--- src/rtl/ide_ctrl_pkg.sv ---
// ============================================================================
// Module : ide_ctrl_pkg
// Brief  : Shared state encoding, region constants and address decode helper.
// Rev    : 1.0  initial release
// ============================================================================
`default_nettype none

package ide_ctrl_pkg;

    typedef enum logic [2:0] {
        S_IDLE    = 3'd0,
        S_SETUP   = 3'd1,
        S_STROBE  = 3'd2,
        S_ACK     = 3'd3,
        S_RECOVER = 3'd4
    } state_t;

    localparam logic [1:0] REGION_ROM = 2'd0;
    localparam logic [1:0] REGION_CS0 = 2'd1;
    localparam logic [1:0] REGION_CS1 = 2'd2;

    function automatic logic [1:0] region_of(input logic a15, input logic a12);
        if (!a15)
            return REGION_ROM;
        return a12 ? REGION_CS1 : REGION_CS0;
    endfunction

endpackage

`default_nettype wire

--- src/rtl/ide_sync.sv ---
// ============================================================================
// Module : ide_sync
// Brief  : Two-flop synchroniser that resets to logic 1 (idle strobe level).
// Rev    : 1.0  initial release
// ============================================================================
`default_nettype none

module ide_sync (
    input  logic clk,
    input  logic rst_n,
    input  logic d,
    output logic q
);

    logic meta;

    always_ff @(posedge clk or negedge rst_n) begin
        if (!rst_n) begin
            meta <= 1'b1;
            q    <= 1'b1;
        end else begin
            meta <= d;
            q    <= meta;
        end
    end

endmodule

`default_nettype wire

--- src/rtl/ide_ctrl.sv ---
// ============================================================================
// Module : ide_ctrl
// Brief  : Zorro-II IDE task-file / boot-ROM bus cycle controller on C7M.
//          Define IDE_BOOTROM_EN to decode the boot ROM region (A15 = 0).
// Rev    : 1.0  initial release
// ============================================================================
`default_nettype none

module ide_ctrl
    import ide_ctrl_pkg::*;
#(
    parameter int SETUP_CYCLES  = 1,
    parameter int STROBE_CYCLES = 2,
    parameter int IORDY_MAX     = 15
) (
    input  logic         C7M,
    input  logic         RESET_n,
    input  logic [23:12] A,
    input  logic         AS_CPU_n,
    input  logic         DS_n,
    input  logic         RW_n,
    input  logic [7:0]   BASE_IDE,
    input  logic         IDE_CONFIGURED_n,
    input  logic         IDE_IORDY,
    output logic         IDE_CS0_n,
    output logic         IDE_CS1_n,
    output logic         IDE_DIOR_n,
    output logic         IDE_DIOW_n,
    output logic         ROM_OE_n,
    output logic         IDE_DTACK_n,
    output logic         IDE_ACCESS
);

    localparam int CW = 8;

    logic          as_s;
    logic          ds_s;
    state_t        state;
    logic [1:0]    region;
    logic          rd;
    logic [CW-1:0] cnt;
    logic [CW-1:0] wait_cnt;
    logic          addr_hit;
    logic          hit;
    logic [1:0]    dec_region;
    logic          unused_a;

    ide_sync u_as_sync (.clk(C7M), .rst_n(RESET_n), .d(AS_CPU_n), .q(as_s));
    ide_sync u_ds_sync (.clk(C7M), .rst_n(RESET_n), .d(DS_n),     .q(ds_s));

    assign unused_a   = ^A[14:13];
    assign dec_region = region_of(A[15], A[12]);
    assign addr_hit   = !IDE_CONFIGURED_n && (A[23:16] == BASE_IDE);
`ifdef IDE_BOOTROM_EN
    assign hit = addr_hit;
`else
    assign hit = addr_hit && A[15];
`endif

    always_ff @(posedge C7M or negedge RESET_n) begin
        if (!RESET_n) begin
            state       <= S_IDLE;
            region      <= REGION_CS0;
            rd          <= 1'b1;
            cnt         <= '0;
            wait_cnt    <= '0;
            IDE_CS0_n   <= 1'b1;
            IDE_CS1_n   <= 1'b1;
            IDE_DIOR_n  <= 1'b1;
            IDE_DIOW_n  <= 1'b1;
            ROM_OE_n    <= 1'b1;
            IDE_DTACK_n <= 1'b1;
            IDE_ACCESS  <= 1'b0;
        end else begin
            case (state)
                S_IDLE: begin
                    if (!as_s && hit) begin
                        state      <= S_SETUP;
                        region     <= dec_region;
                        rd         <= RW_n;
                        cnt        <= '0;
                        wait_cnt   <= '0;
                        IDE_ACCESS <= 1'b1;
                        IDE_CS0_n  <= (dec_region != REGION_CS0);
                        IDE_CS1_n  <= (dec_region != REGION_CS1);
                    end
                end
                S_SETUP: begin
                    if (as_s) begin
                        state <= S_RECOVER;
                    end else if (cnt < CW'(SETUP_CYCLES - 1)) begin
                        cnt <= cnt + 1'b1;
                    end else if (region == REGION_ROM) begin
                        state       <= S_ACK;
                        IDE_DTACK_n <= 1'b0;
`ifdef IDE_BOOTROM_EN
                        ROM_OE_n    <= !rd;
`endif
                    end else if (!ds_s) begin
                        // Data strobe gates the IDE strobe so write data is valid.
                        state      <= S_STROBE;
                        cnt        <= '0;
                        IDE_DIOR_n <= !rd;
                        IDE_DIOW_n <= rd;
                    end
                end
                S_STROBE: begin
                    if (as_s) begin
                        state <= S_RECOVER;
                    end else if (!IDE_IORDY && (wait_cnt < CW'(IORDY_MAX))) begin
                        wait_cnt <= wait_cnt + 1'b1;
                    end else if (cnt >= CW'(STROBE_CYCLES - 1)) begin
                        state       <= S_ACK;
                        IDE_DTACK_n <= 1'b0;
                        IDE_DIOW_n  <= 1'b1;
                    end else begin
                        cnt <= cnt + 1'b1;
                    end
                end
                S_ACK: begin
                    if (as_s)
                        state <= S_RECOVER;
                end
                default: begin
                    state <= S_IDLE;
                end
            endcase

            // Aborts and normal completion share one release path.
            if ((state != S_IDLE) && (state != S_RECOVER) && as_s) begin
                IDE_CS0_n   <= 1'b1;
                IDE_CS1_n   <= 1'b1;
                IDE_DIOR_n  <= 1'b1;
                IDE_DIOW_n  <= 1'b1;
                ROM_OE_n    <= 1'b1;
                IDE_DTACK_n <= 1'b1;
                IDE_ACCESS  <= 1'b0;
            end
        end
    end

endmodule

`default_nettype wire

--- config.mk ---
export PLATFORM = ihp-sg13g2
export DESIGN_NAME = ide_ctrl
export DESIGN_NICKNAME = d
export VERILOG_FILES = /design/src/rtl/ide_ctrl_pkg.sv /design/src/rtl/ide_sync.sv /design/src/rtl/ide_ctrl.sv
export SDC_FILE = /design/constraint.sdc
export NUM_CORES = 1
export LEC_CHECK = 0
export ABC_AREA = 1
export BUFFER_PORTS_ARGS = -buffer_cell sg13g2_buf_4
export CAP_MARGIN = 15
export CORE_ASPECT_RATIO = 0.9
export CORE_MARGIN = 20
export CORE_UTILIZATION = 45
export CTS_CLUSTER_SIZE = 8
export DETAILED_ROUTE_END_ITERATION = 8
export GPL_TIMING_DRIVEN = 0
export HOLD_SLACK_MARGIN = 0.03
export PLACE_DENSITY = 0.68
export SETUP_SLACK_MARGIN = 0.05
export SYNTH_ARGS = -nofsm -noshare
export SYNTH_HDL_FRONTEND = slang
export SYNTH_SLANG_ARGS = --single-unit
--- constraint.sdc ---
create_clock -name C7M -period 2 [get_ports C7M]
set_input_delay 0.3 -clock C7M [delete_from_list [all_inputs] [get_ports C7M]]
set_output_delay 0.3 -clock C7M [all_outputs]
set_load 0.1 [all_outputs]
**After elaboration in Yosys (flattened, before gate mapping)**

Cells that the tools add are included.

- Register bits after elaboration: 32
- Output and inout bits: 7
- Word-level logic and storage cells: 126

- $add $sub $neg: 2
- Reduce and logical (&&, ||, !) cells: 27
- Order comparisons: 2
- Mux-type cells: 51
- Equality and inequality tests: 29

Operators by type and width:

| operator | count |
|---|---|
| $mux 8 | 9 |
| $mux 1 | 27 |
| $mux 3 | 8 |
| $ne 3x3->1 const B | 8 |
| $pmux 8 s3 | 1 |
| $ne 2x2->1 const B | 11 |
| $add 8x1->8 const B | 2 |
| $pmux 8 s2 | 1 |
| $pmux 3 s4 | 1 |
| $reduce_bool 3->1 | 3 |
| $eq 8x8->1 | 1 |
| $ge 8x1->1 const B | 1 |
| $lt 8x4->1 const B | 1 |
| $reduce_and 4->1 | 2 |
| $reduce_and 8->1 | 1 |
| $reduce_bool 2->1 | 4 |
| $reduce_and 7->1 | 1 |
| $eq 3x2->1 const B | 2 |
| $logic_and 1x1->1 | 6 |
| $ne 2x1->1 const B | 3 |
| $ne 3x2->1 const B | 2 |
| $reduce_and 6->1 | 1 |
| $reduce_and 5->1 | 1 |
| $logic_not 1->1 | 4 |
| other kinds (7) | 10 |

**Logic depth before layout (Yosys ltp)**

Gate-level depths: netlist of the first run.

- Word-level depth: 7
- Depth in mapped cells: 10

**By module**

From an unflattened synthesis of the first run, not the netlist that was laid out.

- Cells, all modules: 195
- Area, all modules: 2933.9 um^2

Modules (own cells, without submodules):

| module | times used | area each (um^2) | cells an instance |
|---|---|---|---|
| ide_ctrl | 1 | 2708.9 | 187 |
| ide_sync | 2 | 112.5 | 4 |

**Worst setup path after synthesis of the first run**

OpenSTA, ideal clock, no wires.

- Path type: input-to-reg
- Start: input port BASE_IDE[4]
- End: register wait_cnt[0]
- Arrival: 0.974 ns
- Path buffers: 0
- Path slack: 0.907 ns
- Required time: 1.881 ns
- Stages on the path: 10
- Cell sequence: inv_1 > nor2_1 > nor2_1 > nand2_1 > nor2_1 > nand3_1 > nand2_2 > nand2_2 > nand2_1 > nand2_1

- Word-level cells in the longest chain between the ends: 6

RTL lines:

| item | RTL line | source |
|---|---|---|
| start, declared | ide_ctrl.sv:22 | `input logic [7:0] BASE_IDE,` |
| $eq 8x8->1 | ide_ctrl.sv:53 | `assign addr_hit = !IDE_CONFIGURED_n && (A[23:16] == BASE_IDE);` |
| $logic_and 1x1->1 | ide_ctrl.sv:53 |  |
| $logic_and 1x1->1 | ide_ctrl.sv:57 | `assign hit = addr_hit && A[15];` |
| $logic_and 1x1->1 | ide_ctrl.sv:77 | `if (!as_s && hit) begin` |
| $ne 2x2->1 (no line) | - |  |
| $reduce_and 4->1 (no line) | - |  |
| end signal, assigned | ide_ctrl.sv:111 | `wait_cnt <= wait_cnt + 1'b1;` |
| end, declared | ide_ctrl.sv:42 | `logic [CW-1:0] wait_cnt;` |

Every way passes these cells.
A chain may end at the register's enable or synchronous reset.

**Worst setup path in the final report of the first run**

- Start: register u_as_sync.q
- End: register wait_cnt[3]

- Word-level cells in the longest chain between the ends: 4
- Elaborated cells between the ends (all ways): 5

RTL lines:

| item | RTL line | source |
|---|---|---|
| start, declared | ide_sync.sv:12 | `output logic q` |
| start signal, assigned | ide_sync.sv:23 | `q <= meta;` |
| $logic_not 1->1 | ide_ctrl.sv:77 |  |
| $logic_and 1x1->1 | ide_ctrl.sv:77 |  |
| $ne 2x2->1 (no line) | - |  |
| $reduce_and 4->1 (no line) (*) | - |  |

Mark *: on every way between the ends. The rest lies on a longest branch, timed or not.

==> metrics.cfg, run 1 <==
[clocking]
post_cts.repair.setup_buffers=0
htree_levels=3
insertion_delay_ns=0.22
cts_resized=0
path_clk_slew_ns=0.04
cts.sinks=32
cts-hold-fix-buffers=0
cts_tree=built
cts-root-buf=buf_4
numCtsBuffers=9
clock_path_buffers=2

[detailed_routing]
metal3_wirelength_um=2080
drc=0
viasPerCell=5.22
wl_metal4_um=56
ant_nets=0
wl_per_cell_um=19.6
wl_metal2_um=2590
highest_layer=Metal4
drt-initial-drc-count=53
num_vias=1258
dr.pass1.iters=4
wl_um=4730

[timing]
worst_clock_skew_ns=0.00561
tightest_slew_ns=0.268
setup_violations=0
drv_fanout=0
relSlewSlack_pct=89.3
slew_viol_final=0
period_needed_ns=1.23
setup_tns_ns=0
fmax_mhz=815
rsz0062_at_grt=false
hold-worst-slack_ns=0.194
finalCritPeriodShare_pct=61.4
hold_viol=0

[floorplanning]
core_area_um2=6070
n_tap_cell=0
ios=34
die_h_um=116
floorplan.rows=19
start_util_pct=47.9
die_w_um=125
design.die.area_um2=14500

[global_route]
grt-ovfl-total=0
grt_pass1_wl_um=7930
grt_pass1_vias=1316
antenna_found_initial=0
grt_use_total_pct=4.96
grt_max_degree=9

[setup_path]
arrival_ns=1.33
cp-end-kind=register
path_class=reg -> reg
timing.rr.end=wait_cnt[3]$_DFFE_PN0P_
r2r.worst_path.cells=9
required_ns=2.10
r2r_slack_ns=0.77
worst_setup_path_start_kind=register
critPathMaxFanout=5
reg2reg_from=u_as_sync.q$_DFF_PN1_

[layout]
antenna_cells=0
syn_to_final_growth_pct=20.7
final_common_cell=nand2_1
drive_above_1_share_pct=22.0
final_cell_mix=nand2_1, buf_4, dfrbpq_1
nets=270
final_cells=241

[logic_synthesis]
yosysSeqAreaShare_pct=53.9
synth-seq-cells=32
syn_inst=197
ys.warnings.count=1
avgSynthCellArea_um2=14.8
syn_nets=224
synth_cell_types=22
synth_area_um2=2910

[status]
outcome=finished clean

[min_path]
min_to=u_as_sync.q$_DFF_PN1_
hold_start=u_as_sync.meta$_DFF_PN1_
min_path_cells=0
holdCritPathClass=reg -> reg

[placed_design]
place_hpwl_um=3820
io_buffers=30
gp_congestion=0.492
dp_cells=232

[power]
vdd_drop_max_uv=4510
p_leak_uw=0.177
powerDensity_nw_per_um2=467

[run]
cap_violations=0

worst max path at each step:
stage / cells after the start / slack [ns] / end / from
2_1_floorplan: 10 / 0.91 / wait_cnt[0]$_DFFE_PN0P_ / BASE_IDE[4]
3_3_place_gp: 10 / 0.64 / wait_cnt[7]$_DFFE_PN0P_ / A[15]
3_5_place_dp: 11 / 0.64 / wait_cnt[5]$_DFFE_PN0P_ / BASE_IDE[4]
4_1_cts: 9 / 0.74 / wait_cnt[3]$_DFFE_PN0P_ / u_as_sync.q$_DFF_PN1_
5_1_grt: 9 / 0.58 / wait_cnt[3]$_DFFE_PN0P_ / u_as_sync.q$_DFF_PN1_
6_report: 9 / 0.77 / wait_cnt[3]$_DFFE_PN0P_ / u_as_sync.q$_DFF_PN1_
cell type report:
cell class | count | area (um^2)
buffer | 1 | 7.26
clock buffer | 9 | 131
fill | 349 | 2560
inverter | 30 | 174
multi-input combinational | 133 | 1150
sequential | 32 | 1570
tie | 1 | 7.26
timing repair buffer | 35 | 472
sequential cells by signal, indices dropped and copies added, names as in the netlist:
signal          count
IDE_ACCESS          1
IDE_CS0_n           1
IDE_CS1_n           1
IDE_DIOR_n          1
IDE_DIOW_n          1
IDE_DTACK_n         1
cnt                 8
rd                  1
region              2
state               3
u_as_sync.meta      1
u_as_sync.q         1
u_ds_sync.meta      1
u_ds_sync.q         1
wait_cnt            8
per-layer routing:
layer / global-route usage (%) / vias up
Metal1: - / 720
Metal4: 0 / 0
Metal3: 8.22 / 12
Metal5: 0 / -
Metal2: 12.1 / 526
through the flow:
step | cell area (um^2) | util [%] | setup WS [ns] | total power, uW
floorplan | 2910 | - | 0.907 | 1230
global placement | 3340 | 55.1 | 0.636 | 1340
detailed placement | 3380 | 55.7 | 0.641 | 1340
CTS | 3510 | 57.9 | 0.738 | 1660
global route | 3510 | 57.9 | 0.578 | 1730
finish | 3510 | 57.9 | 0.772 | 1640
synthesized netlist by cell type, drive strengths merged:
library cell  count  area (um^2)
nand2            50          385
nor2             24          181
tiehi             1         7.26
and2              8         72.6
nor2b             3         27.2
dfrbpq           32         1570
buf               1         7.26
nand3            14          127
xnor2             6         87.1
inv              30          174
nand4             1         10.9
o21ai             9         81.6
nand2b            2         18.1
a21o              1         12.7
a21oi             7         68.9
nor3              8         79.8
worst max-delay path, cell delays in order, from the launching register on:
cell and delay [ns]:
dfrbpq_1 0.25, nand2_2 0.08, nor2_2 0.05, nand3_1 0.10
nor2_2 0.07, nand3_1 0.24, nand2_2 0.12, nand2_2 0.11
nand2_1 0.05, nand2_1 0.05
cells by family (layout without fill, tap and decap cells):
logic type / after synthesis / in the layout / synth area share, %
other cells: 1 / 1 / 0.250
buf+inv: 31 / 75 / 6.24
flops: 32 / 32 / 53.9
simple gates: 110 / 110 / 31.0
xor+xnor: 6 / 6 / 2.99
compound gates: 17 / 17 / 5.61
power by group:
group	internal [uW]	switching, uW
combinational	132	256
clock	164	145
sequential	922	22.4
Power figures use the tool's default switching activity.
==> run 2, diff against run 1 <==
==> constraint.sdc (replaced) <==
create_clock -name C7M -period 1.3 [get_ports C7M]
set_input_delay 0.195 -clock C7M [delete_from_list [all_inputs] [get_ports C7M]]
set_output_delay 0.195 -clock C7M [all_outputs]
set_load 0.1 [all_outputs]
==> run 2 against run 1 <==
- critical path depth grew 1
- sequential cell count unchanged
- fmax increased by 9.1%
- register-to-register slack got worse by 0.60 ns
- clock skew about the same
- utilization rose by 0.84 points
- combinational power increased by 59%
- global-route usage hardly changed
- non-clock buffer count grew 5
- worst setup slack worse by 0.60 ns
- sequential power up 54%
- clock power up 54%
- critical endpoint is now cnt[0]$_DFFE_PN0P_
- highest routed layer unchanged
==> metrics.cfg, run 2 (synthesis gave the netlist of run 1 again) <==
[status]
outcome=finished clean

[detailed_routing]
viasPerCell=5.20
ant_nets=0
num_vias=1279
wl_um=4800
drt-initial-drc-count=85
wl_per_cell_um=19.5
drc=0
dr.pass1.iters=4

[setup_path]
arrival_ns=1.23
critPathMaxFanout=8
required_ns=1.40
path_class=reg -> reg
cp-end-kind=register
worst_setup_path_start_kind=register

[floorplanning]
design.die.area_um2=14500
n_tap_cell=0
die_w_um=125
die_h_um=116
floorplan.rows=19
core_area_um2=6070
start_util_pct=47.9
ios=34

[layout]
syn_to_final_growth_pct=22.5
drive_above_1_share_pct=22.4
finish.utilization_pct=58.7
final_common_cell=nand2_1
antenna_cells=0
final_cell_mix=nand2_1, buf_4, dfrbpq_1
reg_top3=cnt (8), wait_cnt (8), state (3)
final_area_um2=3560
nets=275

[timing]
hold_viol=0
drv_fanout=0
fmax_mhz=889
tightest_slew_ns=0.223
setup_tns_ns=0
worst_clock_skew_ns=0.00557
period_needed_ns=1.12
relSlewSlack_pct=91.1
slew_viol_final=0
setup_violations=0
finalCritPeriodShare_pct=86.5
fin_ws_ns=0.175
hold-worst-slack_ns=0.0942
rsz0062_at_grt=false

[clocking]
cts-root-buf=buf_4
insertion_delay_ns=0.22
htree_levels=3
clock_path_buffers=2
cts.sinks=32
cts_tree=built
cts_resized=0
cts-hold-fix-buffers=0
numCtsBuffers=9
path_clk_slew_ns=0.04

[global_route]
grt_use_total_pct=4.98
grt_pass1_vias=1323
antenna_found_initial=0
grt_max_degree=9
grt_pass1_wl_um=7970
grt-ovfl-total=0

[power]
p_int_uw=1890
p_leak_uw=0.174
vdd_drop_max_uv=6960
swShare_pct=25.9
switching_power_uw=658
clkPwrFrac_pct=18.7
p_comb_share_pct=24.2
seqPwrFrac_pct=57.1
powerDensity_nw_per_um2=714

[min_path]
holdCritPathClass=in -> reg

[run]
cap_violations=0

[placed_design]
place_hpwl_um=3820
io_buffers=30
place_ws_ns=0.0461
place_area_um2=3380
gp_congestion=0.492

[run 2: cell count changes in the layout (fill, tap and decap cells not counted), sizes merged]
cell  before  now
buf       45   50
[run 2: power groups by stage]
stage / clock network (uW) / registers (uW) / logic, uW
floorplan: 0 / 1460 / 431
global placement: 0 / 1470 / 593
detailed placement: 0 / 1470 / 599
CTS: 493 / 1450 / 601
global route: 531 / 1460 / 694
finish: 475 / 1450 / 617
[run 2: final timing paths]
| path | from | endpoint | slack (ns) | cells past startpoint |
|---|---|---|---|---|
| setup / recovery | state[0]$_DFFE_PN0P_ | cnt[0]$_DFFE_PN0P_ | 0.18 | 10 |
| hold / removal | DS_n | u_ds_sync.meta$_DFF_PN1_ | 0.09 | 2 |
| setup reg to reg | state[0]$_DFFE_PN0P_ | cnt[0]$_DFFE_PN0P_ | 0.18 | 10 |
| hold reg to reg | u_as_sync.meta$_DFF_PN1_ | u_as_sync.q$_DFF_PN1_ | 0.19 | 0 |
| max in group asynchronous | RESET_n | cnt[0]$_DFFE_PN0P_ | 0.70 | 3 |
| min in group asynchronous | RESET_n | wait_cnt[6]$_DFFE_PN0P_ | 0.32 | 2 |
[run 2: per-stage QoR]
step | power [uW] | std cells
5_1_grt | 2680 | 246
3_3_place_gp | 2060 | 227
6_report | 2540 | 246
4_1_cts | 2550 | 243
3_5_place_dp | 2070 | 232
2_1_floorplan | 1890 | 197
[run 2: per-layer routing]
| layer | up-vias | wire, um | share of wire (%) | GRT usage, % |
|---|---|---|---|---|
| Metal1 | 729 | - | - | - |
| Metal2 | 526 | 2640 | 55 | 12.2 |
| Metal3 | 24 | 2070 | 43 | 8.22 |
| Metal4 | 0 | 83 | 1.7 | 0 |
| Metal5 | - | 0 | 0 | 0 |
[run 2: worst max-delay path, stage by stage, from the launching register on]
cell,delay [ns]
dfrbpq_1,0.21
inv_4,0.05
nand3_1,0.05
buf_4,0.11
inv_1,0.06
nand2_2,0.07
nand3_1,0.11
nor3_2,0.10
nand2_2,0.13
nand2_1,0.06
nand2_1,0.04
[run 2: cell type report]
cell class	instances	area (um^2)
Clock buffer	9	131
Fill cell	348	2510
Buffer	1	7.26
Tie cell	1	7.26
Multi-Input combinational cell	133	1150
Sequential cell	32	1570
Timing Repair Buffer	40	523
Inverter	30	174
[run 2: repair_timing]
item | 4_1_cts | 5_1_grt
setup buffers | 2 | 3
endpoints found under the setup margin | 7 | 14
endpoints found under the hold margin | 0 | 0
pin swaps | 0 | 1
==> run 3, diff against run 2 <==
--- a/config.mk
+++ b/config.mk
@@ -15,7 +15,7 @@
 export DETAILED_ROUTE_END_ITERATION = 8
 export GPL_TIMING_DRIVEN = 0
 export HOLD_SLACK_MARGIN = 0.03
-export PLACE_DENSITY = 0.68
+export PLACE_DENSITY = 0.71
 export SETUP_SLACK_MARGIN = 0.05
 export SYNTH_ARGS = -nofsm -noshare
 export SYNTH_HDL_FRONTEND = slang
==> constraint.sdc (replaced) <==
create_clock -name C7M -period 1.01 [get_ports C7M]
set_input_delay 0.1515 -clock C7M [delete_from_list [all_inputs] [get_ports C7M]]
set_output_delay 0.1515 -clock C7M [all_outputs]
set_load 0.1 [all_outputs]
==> run 3 against run 2 <==
- final cell count grew 14%
- total power grew 42%
- global-route usage grew 0.24 points
- worst setup slack lost 0.23 ns
- largest power group unchanged
- cell area grew 11%
- count of clock-buffer cells in the layout grew 7
- sequential cell count is the same
- the run now ends with negative setup slack unresolved
- first-iteration DRC count shrank 11%
==> metrics.cfg, run 3 (synthesis gave the netlist of run 1 again) <==
[detailed_routing]
drt-initial-drc-count=76
drc=0
dr.pass1.iters=4
ant_nets=0
viasPerCell=5.21
wl_per_cell_um=19.1
wl_um=5360
num_vias=1465

[setup_path]
setup.worst_path.start=state[1]$_DFFE_PN0P_
required_ns=1.11
arrival_ns=1.17
path_class=reg -> reg
cp-end-kind=register
reg2reg_from=state[1]$_DFFE_PN0P_
critPathMaxFanout=6
worst_setup_path_start_kind=register

[clocking]
cts.sinks=32
path_clk_slew_ns=0.04
cts_tree=built
htree_levels=3
insertion_delay_ns=0.22
numCtsBuffers=9
clock_path_buffers=2
cts-root-buf=buf_4

[power]
p_int_uw=2620
clkPwrFrac_pct=19.6
powerDensity_nw_per_um2=910
seqPwrFrac_pct=52.0
swShare_pct=27.3
vdd_drop_max_uv=6440
p_leak_uw=0.158
switching_power_uw=984
p_total_uw=3610
p_comb_share_pct=28.4

[global_route]
grt-ovfl-total=0
grt_pass1_vias=1466
grt_max_degree=9
grt_pass1_wl_um=8350
grt_use_total_pct=5.23
antenna_found_initial=0

[min_path]
holdCritPathClass=in -> reg
hold_start=RW_n

[timing]
tightest_slew_ns=0.245
period_needed_ns=1.07
setup_violations=19
relSlewSlack_pct=90.2
worst_clock_skew_ns=0.00587
rsz0062_at_grt=true
finalCritPeriodShare_pct=106
slew_viol_final=0
hold-worst-slack_ns=0.0829
fmax_mhz=937
drv_fanout=0
hold_viol=0
fin_ws_ns=-0.0576

[floorplanning]
n_tap_cell=0
core_area_um2=6070
ios=34
floorplan.rows=19
die_w_um=125
die_h_um=116
start_util_pct=47.9
design.die.area_um2=14500

[layout]
nets=303
antenna_cells=0
final_common_cell=buf_4
final_cell_mix=buf_4, buf_1, nand2_1
syn_to_final_growth_pct=36.4
fill_cells=307
drive_above_1_share_pct=31.7
reg_top3=cnt (8), wait_cnt (8), state (3)
final_cells=281

[run]
cap_violations=0

[status]
violations=negative setup slack
outcome=finished, violations left

[placed_design]
place_hpwl_um=3740
dp_cells=232
gp_congestion=0.472
place_ws_ns=-0.218
io_buffers=30

==> run 3: layout make-up <==
cell class	count	area (um^2)	area share, %
inverters	30	187	4.71
plain buffers	1	7.26	0.183
flip-flops and latches	32	1580	39.8
repair buffers	68	758	19.1
multi-input cells	133	1250	31.5
clock buffers	16	181	4.57
tie cells	1	7.26	0.183
==> run 3: power groups by stage <==
stage | logic (uW) | registers (uW) | clock network (uW)
floorplan | 559 | 1890 | 0
global placement | 768 | 1890 | 0
detailed placement | 773 | 1890 | 0
CTS | 862 | 1880 | 731
global route | 1130 | 1880 | 778
finish | 1020 | 1880 | 708
==> run 3: critical path: stages, from the launching register on <==
cell      delay [ns]
dfrbpq_2        0.21
buf_1           0.09
nor3_1          0.19
nand2_1         0.10
a21oi_1         0.14
a21oi_2         0.08
nand2_2         0.06
nand2_2         0.05
nand2_2         0.03
==> run 3: routing by layer <==
metal | part of all wire (%) | global-route usage, % | wire, um | vias up
Metal1 | - | - | - | 807
Metal2 | 57 | 13.7 | 3040 | 605
Metal3 | 39 | 7.83 | 2070 | 49
Metal4 | 4.6 | 0.0958 | 246 | 4
Metal5 | 0.21 | 0 | 11 | -
==> run 3: per-stage QoR <==
stage	TNS, ns	utilization [%]	cell area (um^2)
floorplan	0	-	2920
global placement	-3.52	55.3	3350
detailed placement	-4.00	55.9	3390
CTS	-0.259	61.6	3740
global route	-2.26	65.4	3970
finish	-0.457	65.4	3970
==> run 3: what timing repair did <==
| action | in CTS | in global routing |
|---|---|---|
| pin swaps | 9 | 15 |
| gates resized for setup | 14 | 19 |
| setup buffers | 15 | 16 |
| gates cloned | 0 | 0 |
| endpoints found under the hold margin | 0 | 2 |
| endpoints found under the setup margin | 27 | 28 |
| hold buffers | 0 | 2 |
==> run 3: worst paths after layout <==
check                                           to  slack, ns  cells past startpoint
setup / recovery              state[1]$_DFFE_PN0P_      -0.06                      8
hold / removal                      rd$_DFFE_PN1P_       0.08                      2
setup reg to reg              state[1]$_DFFE_PN0P_      -0.06                      8
hold reg to reg              u_ds_sync.q$_DFF_PN1_       0.20                      0
max in group asynchronous       cnt[5]$_DFFE_PN0P_       0.24                      4
min in group asynchronous  wait_cnt[7]$_DFFE_PN0P_       0.24                      2
